**config.mk**
```make
export PLATFORM = ihp-sg13g2
export DESIGN_NAME = md_dispatch_flat
export DESIGN_NICKNAME = d
export VERILOG_FILES = /design/src/rtl/md_pkg.sv /design/src/rtl/md_dispatch_if.sv /design/src/rtl/md_req_fifo.sv /design/src/rtl/md_dispatch.sv /design/src/flat_wrapper.sv
export SDC_FILE = /design/constraint.sdc
export NUM_CORES = 1
export LEC_CHECK = 0
export BUFFER_PORTS_ARGS = -buffer_cell sg13g2_buf_2
export CELL_PAD_IN_SITES_DETAIL_PLACEMENT = 0
export CELL_PAD_IN_SITES_GLOBAL_PLACEMENT = 1
export CORE_ASPECT_RATIO = 1.75
export CORE_MARGIN = 20
export CORE_UTILIZATION = 40
export CTS_CLUSTER_SIZE = 7
export DETAILED_ROUTE_END_ITERATION = 16
export PLACE_DENSITY = 0.79
export SYNTH_ARGS = -nofsm -noshare
export SYNTH_HDL_FRONTEND = slang
export SYNTH_SLANG_ARGS = --single-unit
```
**constraint.sdc**
```tcl
create_clock -name clk -period 1.2 [get_ports clk]
set_input_delay 0 -clock clk [delete_from_list [all_inputs] [get_ports clk]]
set_output_delay 0 -clock clk [all_outputs]
set_load 0.03 [all_outputs]
```
**src/rtl/md_pkg.sv**
```systemverilog
`default_nettype none
// ============================================================================
//  Module   : md_pkg
//  Purpose  : Shared op encodings and queued request type for the MD dispatch.
//  Revision : 1.0  initial release
// ============================================================================
package md_pkg;

    localparam logic [2:0] MD_MULT  = 3'd0;
    localparam logic [2:0] MD_MULTU = 3'd1;
    localparam logic [2:0] MD_DIV   = 3'd2;
    localparam logic [2:0] MD_DIVU  = 3'd3;
    localparam logic [2:0] MD_MTHI  = 3'd4;
    localparam logic [2:0] MD_MTLO  = 3'd5;

    typedef struct packed {
        logic [2:0]  op;
        logic [31:0] a;
        logic [31:0] b;
    } md_req_t;

    // Ops 6 and 7 are not HI/LO writers and must never occupy a slot.
    function automatic logic md_op_legal(input logic [2:0] op);
        return op <= MD_MTLO;
    endfunction

endpackage
`default_nettype wire

```
**src/rtl/md_dispatch_if.sv**
```systemverilog
`default_nettype none
// ============================================================================
//  Module   : md_dispatch_if
//  Purpose  : Pipeline request / read-stall / MD-unit bundle for md_dispatch.
//  Revision : 1.0  initial release
// ============================================================================
interface md_dispatch_if #(
    parameter int DEPTH = 2
);
    localparam int PW = $clog2(DEPTH) + 1;

    logic          req_valid;
    logic          req_ready;
    logic [2:0]    req_op;
    logic [31:0]   req_a;
    logic [31:0]   req_b;
    logic          rd_req;
    logic          rd_stall;
    logic          md_busy;
    logic [31:0]   md_in1;
    logic [31:0]   md_in2;
    logic [2:0]    md_op;
    logic          md_chose;
    logic          md_change_hi;
    logic          md_change_lo;
    logic [PW-1:0] pending;

    modport slave (
        input  req_valid, req_op, req_a, req_b, rd_req, md_busy,
        output req_ready, rd_stall, md_in1, md_in2, md_op,
               md_chose, md_change_hi, md_change_lo, pending
    );

    modport master (
        output req_valid, req_op, req_a, req_b, rd_req, md_busy,
        input  req_ready, rd_stall, md_in1, md_in2, md_op,
               md_chose, md_change_hi, md_change_lo, pending
    );

endinterface
`default_nettype wire

```
**src/rtl/md_req_fifo.sv**
```systemverilog
`default_nettype none
// ============================================================================
//  Module   : md_req_fifo
//  Purpose  : Synchronous FIFO of md_req_t with async clear and occupancy.
//  Revision : 1.0  initial release
// ============================================================================
module md_req_fifo
    import md_pkg::*;
#(
    parameter int DEPTH = 2,
    localparam int AW   = $clog2(DEPTH),
    localparam int CW   = AW + 1
) (
    input  wire logic    clk,
    input  wire logic    reset,
    input  wire logic    push,
    input  wire md_req_t wdata,
    input  wire logic    pop,
    output md_req_t      rdata,
    output logic         full,
    output logic         empty,
    output logic [CW-1:0] count
);

    md_req_t       mem [DEPTH];
    logic [AW-1:0] wr_ptr;
    logic [AW-1:0] rd_ptr;
    logic          do_push;
    logic          do_pop;

    assign full    = (count == CW'(DEPTH));
    assign empty   = (count == '0);
    assign do_push = push & ~full;
    assign do_pop  = pop & ~empty;
    assign rdata   = mem[rd_ptr];

    // DEPTH is a power of two, so the pointers wrap by natural overflow.
    always_ff @(posedge clk or posedge reset) begin
        if (reset) begin
            wr_ptr <= '0;
            rd_ptr <= '0;
            count  <= '0;
        end else begin
            if (do_push) wr_ptr <= wr_ptr + 1'b1;
            if (do_pop)  rd_ptr <= rd_ptr + 1'b1;
            case ({do_push, do_pop})
                2'b10:   count <= count + 1'b1;
                2'b01:   count <= count - 1'b1;
                default: count <= count;
            endcase
        end
    end

    always_ff @(posedge clk) begin
        if (do_push) mem[wr_ptr] <= wdata;
    end

endmodule
`default_nettype wire

```
**src/rtl/md_dispatch.sv**
```systemverilog
`default_nettype none
// ============================================================================
//  Module   : md_dispatch
//  Purpose  : In-order HI/LO writer queue feeding the multiply/divide unit,
//             plus the mfhi/mflo read stall.
//  Revision : 1.0  initial release
// ============================================================================
module md_dispatch
    import md_pkg::*;
#(
    parameter int DEPTH = 2
) (
    input  wire logic     clk,
    input  wire logic     reset,
    md_dispatch_if.slave  bus
);

    localparam int PW = $clog2(DEPTH) + 1;

    md_req_t       req;
    md_req_t       head;
    logic          push;
    logic          issue;
    logic          full;
    logic          empty;
    logic [PW-1:0] count;

    assign req   = '{op: bus.req_op, a: bus.req_a, b: bus.req_b};
    assign push  = bus.req_valid & ~full & md_op_legal(bus.req_op);
    // Reset gating keeps every unit-facing strobe quiet during a mid-cycle clear.
    assign issue = ~empty & ~bus.md_busy & ~reset;

    md_req_fifo #(.DEPTH(DEPTH)) u_fifo (
        .clk   (clk),
        .reset (reset),
        .push  (push),
        .wdata (req),
        .pop   (issue),
        .rdata (head),
        .full  (full),
        .empty (empty),
        .count (count)
    );

    always_comb begin
        bus.md_chose     = 1'b0;
        bus.md_change_hi = 1'b0;
        bus.md_change_lo = 1'b0;
        bus.md_in1       = '0;
        bus.md_in2       = '0;
        bus.md_op        = '0;
        if (issue) begin
            bus.md_in1 = head.a;
            case (head.op)
                MD_MTHI: bus.md_change_hi = 1'b1;
                MD_MTLO: bus.md_change_lo = 1'b1;
                default: begin
                    bus.md_chose = 1'b1;
                    bus.md_op    = {1'b0, head.op[1:0]};
                    bus.md_in2   = head.b;
                end
            endcase
        end
    end

    assign bus.req_ready = ~full;
    assign bus.pending   = count;
    assign bus.rd_stall  = ~reset & bus.rd_req & (~empty | bus.md_busy);

endmodule
`default_nettype wire
```
**src/flat_wrapper.sv**
```systemverilog
// flat-port wrapper written by rule: the top's interface ports become plain ports
module md_dispatch_flat import md_pkg::*;
#(
    parameter int DEPTH = 2
)
  (clk, reset, bus_req_valid, bus_req_op, bus_req_a, bus_req_b, bus_rd_req, bus_md_busy, bus_req_ready, bus_rd_stall, bus_md_in1, bus_md_in2, bus_md_op, bus_md_chose, bus_md_change_hi, bus_md_change_lo, bus_pending);
  md_dispatch_if #(.DEPTH(DEPTH)) bus_i ();
  input  wire logic clk;
  input  wire logic reset;
  input wire logic [$bits(bus_i.req_valid)-1:0] bus_req_valid;
  input wire logic [$bits(bus_i.req_op)-1:0] bus_req_op;
  input wire logic [$bits(bus_i.req_a)-1:0] bus_req_a;
  input wire logic [$bits(bus_i.req_b)-1:0] bus_req_b;
  input wire logic [$bits(bus_i.rd_req)-1:0] bus_rd_req;
  input wire logic [$bits(bus_i.md_busy)-1:0] bus_md_busy;
  output wire logic [$bits(bus_i.req_ready)-1:0] bus_req_ready;
  output wire logic [$bits(bus_i.rd_stall)-1:0] bus_rd_stall;
  output wire logic [$bits(bus_i.md_in1)-1:0] bus_md_in1;
  output wire logic [$bits(bus_i.md_in2)-1:0] bus_md_in2;
  output wire logic [$bits(bus_i.md_op)-1:0] bus_md_op;
  output wire logic [$bits(bus_i.md_chose)-1:0] bus_md_chose;
  output wire logic [$bits(bus_i.md_change_hi)-1:0] bus_md_change_hi;
  output wire logic [$bits(bus_i.md_change_lo)-1:0] bus_md_change_lo;
  output wire logic [$bits(bus_i.pending)-1:0] bus_pending;
  assign bus_i.req_valid = bus_req_valid;
  assign bus_i.req_op = bus_req_op;
  assign bus_i.req_a = bus_req_a;
  assign bus_i.req_b = bus_req_b;
  assign bus_i.rd_req = bus_rd_req;
  assign bus_i.md_busy = bus_md_busy;
  assign bus_req_ready = bus_i.req_ready;
  assign bus_rd_stall = bus_i.rd_stall;
  assign bus_md_in1 = bus_i.md_in1;
  assign bus_md_in2 = bus_i.md_in2;
  assign bus_md_op = bus_i.md_op;
  assign bus_md_chose = bus_i.md_chose;
  assign bus_md_change_hi = bus_i.md_change_hi;
  assign bus_md_change_lo = bus_i.md_change_lo;
  assign bus_pending = bus_i.pending;
  md_dispatch #(.DEPTH(DEPTH)) u_core (.clk(clk), .reset(reset), .bus(bus_i));
endmodule
```
# Yosys cells after proc, flatten, opt, wreduce, memory -nomap -nowiden
# Memory sizes are Yosys's and may differ from the RTL's.
# Cells that the tools add are included.
# Widths: inputs -> output; s select.
[totals]
word_cells = 44
ff_bits = 4
input_bits = 72
mem_bits_rw = 134
output_inout_bits = 74
memories = 1
romBits = 0
latch_bits = 0
[memory_table]
columns = ["name", "words", "word_bits", "rd", "rd_ports_with_merged_regs", "wr", "line_no", "text"]
rows = [
  ["u_core.u_fifo.mem", 2, 67, 1, 0, 1, "md_req_fifo.sv:25", "md_req_t mem [DEPTH];"],
]
[classes]
n_bitwise = 13
n_lt_le_gt_ge = 1
div = 0
add_sub_neg = 4
shifts = 0
reduce_logical = 3
n_mux = 14
eq_ne = 5
mul = 0
[ops]
columns = ["cell", "n"]
rows = [
  ["$mux 32", 3],
  ["$and 1x1->1", 8],
  ["$mux 1", 8],
  ["$eq 3x3->1 const B", 2],
  ["$eq 2x2->1 const B", 2],
  ["$not 1->1", 4],
  ["$pmux 2 s2", 1],
  ["$le 3x3->1 const B", 1],
  ["$mux 3", 1],
  ["$add 1x1->1 const B", 2],
  ["$add 2x1->2 const B", 1],
  ["$eq 2x1->1 const B", 1],
  ["$logic_not 2->1", 1],
  ["$mux 2", 1],
  ["$reduce_bool 2->1", 1],
  ["$reduce_or 2->1", 1],
  ["$sub 2x1->2 const B", 1],
  ["$or 1x1->1", 1],
]

# Longest topological paths before layout
# Gate-level depths: netlist (run 1).
[logic_depth]
ltp_word = 7
ltp_mapped = 7
depth_no_buf = 3

# By module
# A second synthesis (run 1) with hierarchy kept.
[unflattened]
cells_unflattened = 482
area_unflattened_um2 = 12376.0
[by_module_without_submodules]
columns = ["mod", "cells_each", "seq_area_each_um2", "n_inst", "area_each_um2"]
rows = [
  ["md_req_fifo", 389, 6760.5, 1, 11336.4],
  ["md_dispatch", 93, 0.0, 1, 1039.7],
]

# Worst setup path after synthesis (run 1)
# OpenSTA, ideal clock, no wires.
[synth_timing]
path_kind = "register to output"
startpoint = "reg u_core.u_fifo.count[1]"
endpoint = "out bus_md_change_hi"
slack_ps = 41
path_buffers = 3
t_arrival_ps = 1159
path_stages_with_launch = 7
path_cell_list = "dfrbpq_1 > buf_8 > nor2_1 > nand2b_1 > buf_2 > buf_4 > nor4_1"
[synth_between]
elab_chain_len = 5
[synth_lines]
columns = ["item", "line_no", "text"]
rows = [
  ["start, declared", "md_req_fifo.sv:22", "output logic [CW-1:0] count"],
  ["start signal, assigned", "md_req_fifo.sv:47", "2'b10: count <= count + 1'b1;"],
  ["start signal, assigned", "md_req_fifo.sv:48", "2'b01: count <= count - 1'b1;"],
  ["start signal, assigned", "md_req_fifo.sv:49", "default: count <= count;"],
  ["$logic_not 2->1", "md_req_fifo.sv:32", "assign empty = (count == '0);"],
  ["$not 1->1", "md_dispatch.sv:31", "assign issue = ~empty & ~bus.md_busy & ~reset;"],
  ["$and 1x1->1 (2 in a row)", "md_dispatch.sv:31", ""],
  ["$mux 1", "md_dispatch.sv:52", "if (issue) begin"],
  ["end, declared", "flat_wrapper.sv:22", "output wire logic [$bits(bus_i.md_change_hi)-1:0] bus_md_change_hi;"],
]
# Every way passes these cells.

# Final worst setup path (run 1)
[layout_timing]
startpoint = "reg u_core.u_fifo.rd_ptr"
endpoint = "out bus_md_in2[28]"
[layout_between]
elab_chain_len = 5
elab_cells_between_ends = 6
cone_classes = "eq/ne (2); mux (2); reduce/logical (1); memory (1)"
[layout_lines]
columns = ["item", "line_no", "text"]
rows = [
  ["start, declared", "md_req_fifo.sv:27", "logic [AW-1:0] rd_ptr;"],
  ["start signal, assigned", "md_req_fifo.sv:45", "if (do_pop) rd_ptr <= rd_ptr + 1'b1;"],
  ["$mem_v2 2x67 *", "--", ""],
  ["$eq 3x3->1", "md_dispatch.sv:54", "case (head.op)"],
  ["$reduce_or 2->1 (no source line)", "--", ""],
  ["$mux 32 *", "md_dispatch.sv:54", ""],
  ["$mux 32 *", "md_dispatch.sv:52", ""],
  ["end, declared", "flat_wrapper.sv:19", "output wire logic [$bits(bus_i.md_in2)-1:0] bus_md_in2;"],
]
# Every way passes the cells marked *; elsewhere a longest branch is shown, timed or not.

==> results of run 1 <==
-- logic make-up (layout without fill, tap and decap cells) --
kind of cell,Yosys count,in the layout,share of synthesized area
other cells,2,135,0.00120
simple gates,159,159,0.115
buf+inv,49,381,0.0684
mux,134,134,0.202
compound gates,71,71,0.0539
xor+xnor,2,2,0.00239
flops,138,138,0.557
-- synthesized netlist by cell type, drive strengths merged --
cell type / number
xnor2: 2
nor2b: 67
nand3b: 1
o21ai: 2
nor3: 36
a21oi: 66
nand2b: 4
tiehi: 1
buf: 46
tielo: 1
dfrbpq: 138
inv: 3
and2: 1
nand2: 2
a21o: 1
nand3: 3
a221oi: 1
nand4: 3
and4: 1
mux2: 134
a22oi: 1
nor4: 1
nor2: 38
or2: 2
-- per-layer routing --
layer   vias up  track usage
Metal1     2823            -
Metal4        0     0.000965
Metal3       52        0.118
Metal5        -            0
Metal2     2417        0.198
-- power by group --
group	internal (mW)	total, mW	switching [mW]
logic	4.66	7.90	3.24
registers	9.38	10.2	0.822
clock network	3.97	5.70	1.72
-- what timing repair did --
item	CTS	global route
cloned	0	0
setup buffers	8	18
hold endpoints to repair	141	0
setup endpoints to repair	69	69
pin swaps	30	44
resized for setup	165	139
hold buffers	73	0
-- cells in the final DEF (no fill, tap or decap), types with 8 or more instances in the layout --
| cell | n |
|---|---|
| nor2b_2 | 8 |
| a21oi_1 | 56 |
| dfrbpq_1 | 134 |
| dlygate4sd3_1 | 73 |
| a21oi_2 | 10 |
| nor3_2 | 32 |
| buf_2 | 94 |
| buf_16 | 37 |
| buf_8 | 112 |
| mux2_1 | 120 |
| buf_4 | 11 |
| nor2b_1 | 59 |
| mux2_2 | 14 |
| buf_1 | 41 |
| nor2_2 | 32 |
| inv_1 | 13 |
| tiehi | 134 |
-- registers in the layout (all words and copies together) (netlist names) --
| signal | flops |
|---|---|
| u_core.u_fifo.wr_ptr | 1 |
| u_core.u_fifo.count | 2 |
| u_core.u_fifo.rd_ptr | 1 |
| u_core.u_fifo.mem | 134 |
-- per-stage QoR --
stage	std cells	TNS, ns	setup WS (ns)	util	power (mW)
CTS	1003	-4.02	-0.0917	0.616	22.6
floorplan	688	0	0.0412	-	14.2
detailed placement	863	0	0.0762	0.478	15.5
finish	1020	-2.14	-0.105	0.658	23.8
global route	1020	-7.98	-0.202	0.658	24.8
global placement	863	0	0.0902	0.478	15.4
-- layout make-up --
type / instances / area, um^2 / share of cell area
timing repair buffer: 319 / 5320 / 0.271
inverter: 3 / 16.3 / 0.000832
multi-input combinational: 366 / 4980 / 0.254
clock inverter: 10 / 54.4 / 0.00277
sequential: 138 / 6770 / 0.345
tie: 135 / 980 / 0.0499
clock buffer: 49 / 1500 / 0.0767
-- critical path, stage by stage, from the launching register on --
cell and delay, ns:
dfrbpq_2 0.21, buf_1 0.08, nand3b_1 0.04, o21ai_1 0.05
buf_4 0.11, buf_16 0.09, buf_1 0.08, nor3_2 0.15
buf_8 0.12
-- how the worst min path moves through the flow --
stage | startpoint | endpoint | slack, ns | cells after the start
after floorplan | reset | bus_rd_stall | 0.08 | 1
after global placement | bus_req_a[18] | u_core.u_fifo.mem[1][50] | 0.20 | 2
after detailed placement | bus_req_a[24] | u_core.u_fifo.mem[1][56] | 0.20 | 2
after CTS | bus_req_a[7] | u_core.u_fifo.mem[1][39] | 0.18 | 3
after global routing | bus_req_a[3] | u_core.u_fifo.mem[0][35] | 0.18 | 3
final | bus_req_a[28] | u_core.u_fifo.mem[1][60] | 0.20 | 3
==> impl_metrics.env, run 1 <==
export IMPL_cts_tree="done"
export IMPL_ir_drop_uv=20900
export IMPL_synth_top_area_frac=0.557
export IMPL_drt_initial_drc_count=219
export IMPL_top_layer_used="Metal4"
export IMPL_cp_end_kind="output port"
export IMPL_synth_avg_cell_area_um2=21.9
export IMPL_cp_start_kind="flip-flop"
export IMPL_dr_wl_metal3_um=11500
export IMPL_finClkSkew_ns=0.00466
export IMPL_clkSinkCount=138
export IMPL_final_area_um2=19600
export IMPL_period_minus_slack_ns=1.30
export IMPL_path_max_fanout=7
export IMPL_num_tap_cells=0
export IMPL_r2r_slack_ns=0.03
export IMPL_wl_metal4_um=320
export IMPL_synth_seq_cells=138
export IMPL_track_usage=0.0771
export IMPL_cts_root_buffer="buf_8"
export IMPL_ys_warn_count=1
export IMPL_drv_fanout=1
export IMPL_p_leak_nw=875
export IMPL_cts_path_max_buffers=3
export IMPL_worstRegToRegCells=6
export IMPL_vias_per_cell=5.19
export IMPL_crit_type="reg2out"
export IMPL_n_fill_cell=1288
export IMPL_numCtsBuffers=49
export IMPL_antenna_found_initial=0
export IMPL_finalWorstSetupSlack_ns=-0.105
export IMPL_drive_above_1_share=0.351
export IMPL_hold_class="in2reg"
export IMPL_die_area_um2=46400
export IMPL_netlist_area_um2=12100
export IMPL_fin_worst_hold_slack_ns=0.205
export IMPL_cp_arrival_ns=1.30
export IMPL_detail_route_antenna_nets=0
export IMPL_status="finished, violations left"
export IMPL_synth_top_cell_by_area="dfrbpq_1"
export IMPL_die_height_um=270
export IMPL_max_freq_ghz=0.766
export IMPL_endpoint="bus_md_in2[28]"
export IMPL_antenna_cells=0
export IMPL_setup_viol=58
export IMPL_ys_seq_area_frac=0.557
export IMPL_place_gp_congestion=0.542
export IMPL_maxCapViolations=0
export IMPL_wl_metal2_um=16500
export IMPL_tightest_slew_ns=0.204
export IMPL_clock_latency_ns=0.36
export IMPL_area_growth_pct=61.6
export IMPL_final_nets=1084
export IMPL_htreeDepth=5
export IMPL_vias=5292
export IMPL_die_x_um=172
export IMPL_cp_data_required_time_ns=1.20
export IMPL_num_rows=60
export IMPL_synthTopCellsByArea="dfrbpq_1 56%, mux2_1 18%, nor2b_1 5.0%"
export IMPL_regToRegEndpoint="u_core.u_fifo.mem[0][12]"
export IMPL_rsz0062_at_grt="yes"
export IMPL_violations="fanout limit, setup timing"
export IMPL_final_max_slew_violation_count=0
export IMPL_fin_crit_sh=1.09
export IMPL_port_buffer_count=144
export IMPL_drt_pass1_iter_count=4
export IMPL_grt_start_max_net_pins=17
export IMPL_path_clk_slew_ns=0.03
export IMPL_r2r_start="u_core.u_fifo.count[1]"
export IMPL_hold_viol=0
export IMPL_initial_core_util=0.407
export IMPL_max_slew_margin=0.919
export IMPL_core_area_um2=29800
export IMPL_drt_total_wl_um=28300
export IMPL_synth_cell_types=32
export IMPL_detailed_place_area_um2=14300
export IMPL_grt_pass1_wl_um=40000
export IMPL_netlist_instances=555
export IMPL_grt_pass1_vias=5723
export IMPL_drc=0
export IMPL_powerDensity_nw_per_um2=1210
export IMPL_num_io_pins=146
export IMPL_wl_per_cell_um=27.8
export IMPL_startpoint="u_core.u_fifo.rd_ptr"
export IMPL_hpwl_um=18200
export IMPL_grt_overflow=0
No activity file was read; power rests on OpenSTA's default activity.
==> run 2: changes to the inputs <==
- PLACE_DENSITY: 0.79 -> 0.81
- clock period: 1.2 -> 1.1 ns (I/O delays scaled with it)
==> run 2 against run 1 <==
Against the previous run: the flow still finishes with violations (fanout limit, setup timing); utilization grew 2.8 points; clock-buffer cell count unchanged; wire length increased by 0.79%; die area stayed put; combinational power up 33%; critical path depth shrank 2; hold slack lost 0.18 ns; final cell count fell by 0.29%; worst setup slack worse by 0.12 ns.
==> impl_metrics.env, run 2 (synthesized netlist as in run 1, its figures left out) <==
export IMPL_grt_overflow=0
export IMPL_finalWorstSetupSlack_ns=-0.226
export IMPL_p_sw_frac=0.242
export IMPL_fin_util=0.686
export IMPL_die_x_um=172
export IMPL_hold_class="in2reg"
export IMPL_period_minus_slack_ns=1.33
export IMPL_drc=0
export IMPL_top_regs="u_core.u_fifo.mem x134, u_core.u_fifo.count x2"
export IMPL_finClkSkew_ns=0.00558
export IMPL_violations="fanout limit, setup timing"
export IMPL_largest_register="u_core.u_fifo.mem"
export IMPL_cp_arrival_ns=1.33
export IMPL_core_area_um2=29800
export IMPL_cts_tree="done"
export IMPL_numCtsBuffers=49
export IMPL_grt_pass1_wl_um=39800
export IMPL_final_area_um2=20500
export IMPL_maxCapViolations=0
export IMPL_path_max_fanout=8
export IMPL_drt_total_wl_um=28500
export IMPL_layout_commonest_cell="tiehi"
export IMPL_tightest_slew_ns=0.176
export IMPL_detail_route_antenna_nets=0
export IMPL_status="finished, violations left"
export IMPL_cp_start_kind="flip-flop"
export IMPL_max_freq_ghz=0.754
export IMPL_grt_metal4_usage=0.000868
export IMPL_p_clk_frac=0.221
export IMPL_die_area_um2=46400
export IMPL_num_tap_cells=0
export IMPL_drt_pass1_iter_count=4
export IMPL_cts_root_buffer="buf_8"
export IMPL_largest_reg_flops=134
export IMPL_path_clk_slew_ns=0.02
export IMPL_drv_fanout=1
export IMPL_htreeDepth=5
export IMPL_area_growth_pct=68.5
export IMPL_final_nets=1081
export IMPL_p_sw_mw=6.75
export IMPL_wl_per_cell_um=28.1
export IMPL_fin_crit_sh=1.21
export IMPL_hpwl_um=18500
export IMPL_cts_path_max_buffers=3
export IMPL_layout_common_cells="134 x tiehi, 133 x dfrbpq_1, 120 x mux2_1"
export IMPL_share_comb_of_total_power=0.376
export IMPL_track_usage=0.0759
export IMPL_antenna_cells=0
export IMPL_setup_viol=69
export IMPL_place_gp_congestion=0.536
export IMPL_crit_type="reg2out"
export IMPL_ir_drop_uv=20900
export IMPL_max_slew_margin=0.930
export IMPL_vias_per_cell=5.26
export IMPL_cp_data_required_time_ns=1.10
export IMPL_internal_power_mw=21.2
export IMPL_rsz0062_at_grt="yes"
export IMPL_metal2_usage=0.194
export IMPL_sequentialPowerShare=0.403
export IMPL_port_buffer_count=144
export IMPL_drt_initial_drc_count=190
export IMPL_p_leak_nw=856
export IMPL_cp_end_kind="output port"
export IMPL_drive_above_1_share=0.436
export IMPL_detailed_place_area_um2=14400
export IMPL_grt_pass1_vias=5741
export IMPL_num_rows=60
export IMPL_hold_viol=0
export IMPL_use_metal3=0.117
export IMPL_num_io_pins=146
export IMPL_clkSinkCount=138
export IMPL_powerDensity_nw_per_um2=1360
export IMPL_antenna_found_initial=0
export IMPL_clock_latency_ns=0.36
export IMPL_initial_core_util=0.407
export IMPL_die_height_um=270
export IMPL_vias=5349
export IMPL_grt_start_max_net_pins=17
export IMPL_final_max_slew_violation_count=0
export IMPL_top_usage_layer="Metal2"
-- run 2: per-stage QoR --
| step | hold slack (ns) | TNS [ns] | power, mW | std cells | worst slack, ns |
|---|---|---|---|---|---|
| floorplan | 0.0815 | 0 | 15.4 | 688 | 0.00974 |
| global placement | 0.202 | 0 | 17.0 | 862 | 0.0782 |
| detailed placement | 0.203 | 0 | 17.0 | 862 | 0.0687 |
| CTS | 0.00191 | -6.68 | 25.7 | 1004 | -0.156 |
| global route | 0.0263 | -12.03 | 29.1 | 1017 | -0.331 |
| finish | 0.0252 | -5.97 | 27.9 | 1017 | -0.226 |
-- run 2: area by class of cell --
class	instances	area, um^2
clock buffer	49	1500
clock inverter	10	54.4
fill	1168	9360
inverter	3	16.3
multi-input combinational	366	5260
sequential	138	6770
tie	135	980
timing repair buffer	316	5880
-- run 2: power groups by stage --
stage	logic, mW	clock network, mW	registers (mW)
global route	11.1	6.51	11.5
finish	10.5	6.17	11.2
CTS	8.37	6.23	11.1
global placement	5.87	0	11.1
floorplan	4.62	0	10.8
detailed placement	5.91	0	11.1
-- run 2: repair_timing --
| action | 4_1_cts | 5_1_grt |
|---|---|---|
| endpoints found under the setup margin | 69 | 184 |
| hold buffers | 72 | 0 |
| setup buffers | 13 | 14 |
| resized for setup | 249 | 166 |
| hold endpoints to repair | 141 | 0 |
| pin swaps | 44 | 52 |
-- run 2: critical path, stage by stage, from the launching register on --
cell and delay, ns:
dfrbpq_2 0.23, buf_4 0.12, buf_2 0.12, nor2b_1 0.10, a21oi_1 0.09, nor3_2 0.17
buf_8 0.13
-- run 2: final timing paths --
path,startpoint,endpoint,slack (ns),depth (start not counted)
worst min-delay path,bus_md_busy,u_core.u_fifo.count[0],0.03,4
worst max-delay path,u_core.u_fifo.rd_ptr,bus_md_in2[31],-0.23,6
worst max register to register,u_core.u_fifo.count[0],u_core.u_fifo.mem[0][63],0.05,7
min in group asynchronous,reset,u_core.u_fifo.count[1],0.34,3
max in group asynchronous,reset,u_core.u_fifo.wr_ptr,0.74,3
worst min register to register,u_core.u_fifo.wr_ptr,u_core.u_fifo.wr_ptr,0.30,1
-- run 2: routing by layer --
metal   up-vias  wire length (um)
Metal1     2829                 -
Metal2     2440             16600
Metal3       80             11300
Metal5        -                 0
Metal4        0               607
==> run 3: changes to the inputs <==
- CTS_BUF_LIST: not set -> sg13g2_buf_4
==> run 3 against run 2 <==
Against the previous run: the flow still finishes with violations (fanout limit, setup timing); first-iteration DRC count increased by 38%; combinational power decreased by 7%; largest power group unchanged; clock power shrank 51%.
==> impl_metrics.env, run 3 (synthesized netlist as in run 1, its figures left out) <==
export IMPL_cp_start_kind="flip-flop"
export IMPL_hold_viol=0
export IMPL_n_fill_cell=1256
export IMPL_drive_above_1_share=0.429
export IMPL_core_area_um2=29800
export IMPL_drt_initial_drc_count=263
export IMPL_final_area_um2=19500
export IMPL_p_sw_frac=0.254
export IMPL_regToRegEndpoint="u_core.u_fifo.mem[0][63]"
export IMPL_r2r_slack_ns=-0.02
export IMPL_vias=5378
export IMPL_numCtsBuffers=49
export IMPL_num_rows=60
export IMPL_r2r_start="u_core.u_fifo.count[0]"
export IMPL_clock_latency_ns=0.38
export IMPL_drc=0
export IMPL_grt_overflow=0
export IMPL_finalWorstSetupSlack_ns=-0.209
export IMPL_p_leak_nw=884
export IMPL_violations="fanout limit, setup timing"
export IMPL_crit_type="reg2out"
export IMPL_setup_viol=78
export IMPL_regArea_um2=6770
export IMPL_endpoint="bus_md_change_lo"
export IMPL_max_freq_ghz=0.764
export IMPL_htreeDepth=5
export IMPL_largest_register="u_core.u_fifo.mem"
export IMPL_p_clk_frac=0.126
export IMPL_drv_fanout=1
export IMPL_path_cells="buf_8 -> nor2b_2 -> a22oi_1 -> buf_1 -> nor3_2 -> buf_4"
export IMPL_die_height_um=270
export IMPL_final_nets=1079
export IMPL_top_regs="u_core.u_fifo.mem x134, u_core.u_fifo.count x2"
export IMPL_drt_pass1_iter_count=4
export IMPL_drt_total_wl_um=27500
export IMPL_cp_arrival_ns=1.31
export IMPL_track_usage=0.0765
export IMPL_path_clk_slew_ns=0.04
export IMPL_cts_path_max_buffers=3
export IMPL_rsz0062_at_grt="yes"
export IMPL_startpoint="u_core.u_fifo.rd_ptr"
export IMPL_detailed_place_area_um2=14400
export IMPL_grt_pass1_vias=5718
export IMPL_hpwl_um=18500
export IMPL_cts_tree="done"
export IMPL_share_comb_of_total_power=0.407
export IMPL_cpPeakStageDelay_ns=0.25
export IMPL_cp_end_kind="output port"
export IMPL_num_tap_cells=0
export IMPL_num_io_pins=146
export IMPL_cp_data_required_time_ns=1.10
export IMPL_ir_drop_uv=10000
export IMPL_worstRegToRegCells=7
export IMPL_cts_root_buffer="buf_4"
export IMPL_cpMaxStageDelayCell="dfrbpq_2"
export IMPL_finClkSkew_ns=0.0107
export IMPL_die_x_um=172
export IMPL_port_buffer_count=144
export IMPL_multi_input_area_um2=5220
export IMPL_grt_pass1_wl_um=39800
export IMPL_maxCapViolations=0
export IMPL_tightest_slew_ns=0.183
export IMPL_dpl_worst_slack_ns=0.0687
export IMPL_wl_per_cell_um=27.1
export IMPL_fin_crit_sh=1.19
export IMPL_antenna_cells=0
export IMPL_layout_common_cells="134 x dfrbpq_1, 134 x tiehi, 120 x mux2_1"
export IMPL_setup_tns_ns=-8.19
export IMPL_detail_route_antenna_nets=0
export IMPL_vias_per_cell=5.30
export IMPL_sequentialPowerShare=0.467
export IMPL_initial_core_util=0.407
export IMPL_status="finished, violations left"
export IMPL_clkSinkCount=138
export IMPL_p_sw_mw=6.08
export IMPL_period_minus_slack_ns=1.31
export IMPL_hold_class="in2reg"
export IMPL_largest_reg_flops=134
export IMPL_internal_power_mw=17.8
export IMPL_powerDensity_nw_per_um2=1230
export IMPL_max_slew_margin=0.927
export IMPL_place_gp_congestion=0.536
export IMPL_grt_start_max_net_pins=17
export IMPL_area_growth_pct=60.4
export IMPL_antenna_found_initial=0
export IMPL_final_max_slew_violation_count=0
export IMPL_path_max_fanout=6
export IMPL_die_area_um2=46400
-- run 3: metal layers --
layer,GRT usage,wire length [um]
Metal4,0,320
Metal2,0.196,15900
Metal5,0,0
Metal3,0.118,11300
-- run 3: repair_timing --
action,in CTS,in global routing
resized for setup,287,112
setup endpoints to repair,69,179
pin swaps,55,38
hold endpoints to repair,141,0
setup buffers,16,11
hold buffers,72,0
-- run 3: how the worst min path moves through the flow --
stage	from	end	slack, ns	cells past startpoint
final	reset	u_core.u_fifo.rd_ptr	0.08	6
after detailed placement	bus_req_a[20]	u_core.u_fifo.mem[1][52]	0.20	2
after global routing	reset	u_core.u_fifo.rd_ptr	0.07	6
after floorplan	reset	bus_rd_stall	0.08	1
after global placement	bus_req_a[6]	u_core.u_fifo.mem[1][38]	0.20	2
after CTS	reset	u_core.u_fifo.rd_ptr	0.05	5
-- run 3: power by group through the flow --
stage                     clock (mW)  combinational (mW)  sequential, mW
after detailed placement           0                5.91            11.1
after global placement             0                5.87            11.1
final                           3.02                9.73            11.2
after global routing            3.30                10.3            11.4
after CTS                       3.06                8.67            11.1
after floorplan                    0                4.62            10.8
-- run 3: worst max-delay path, delay by kind of cell, from the launching register on --
kind / cells / cell delay [ns]
buffers and inverters: 3 / 0.36
AND/OR/NAND/NOR: 2 / 0.19
AO/OA/AOI/OAI: 1 / 0.13
flip-flops: 1 / 0.25
-- run 3: layout make-up --
| type | instances | area share |
|---|---|---|
| sequential | 138 | 0.347 |
| tie | 135 | 0.0503 |
| clock inverter | 10 | 0.00279 |
| timing repair buffer | 314 | 0.294 |
| inverter | 3 | 0.000838 |
| multi-input combinational | 366 | 0.268 |
| clock buffer | 49 | 0.0365 |
-- run 3: metrics by stage --
stage	hold WS, ns	total power, mW	instances	util
6_report	0.0813	23.9	1015	0.653
5_1_grt	0.0664	25.0	1015	0.653
4_1_cts	0.0517	22.8	1007	0.624
3_5_place_dp	0.203	17.0	862	0.482
3_3_place_gp	0.202	17.0	862	0.482
2_1_floorplan	0.0815	15.4	688	-
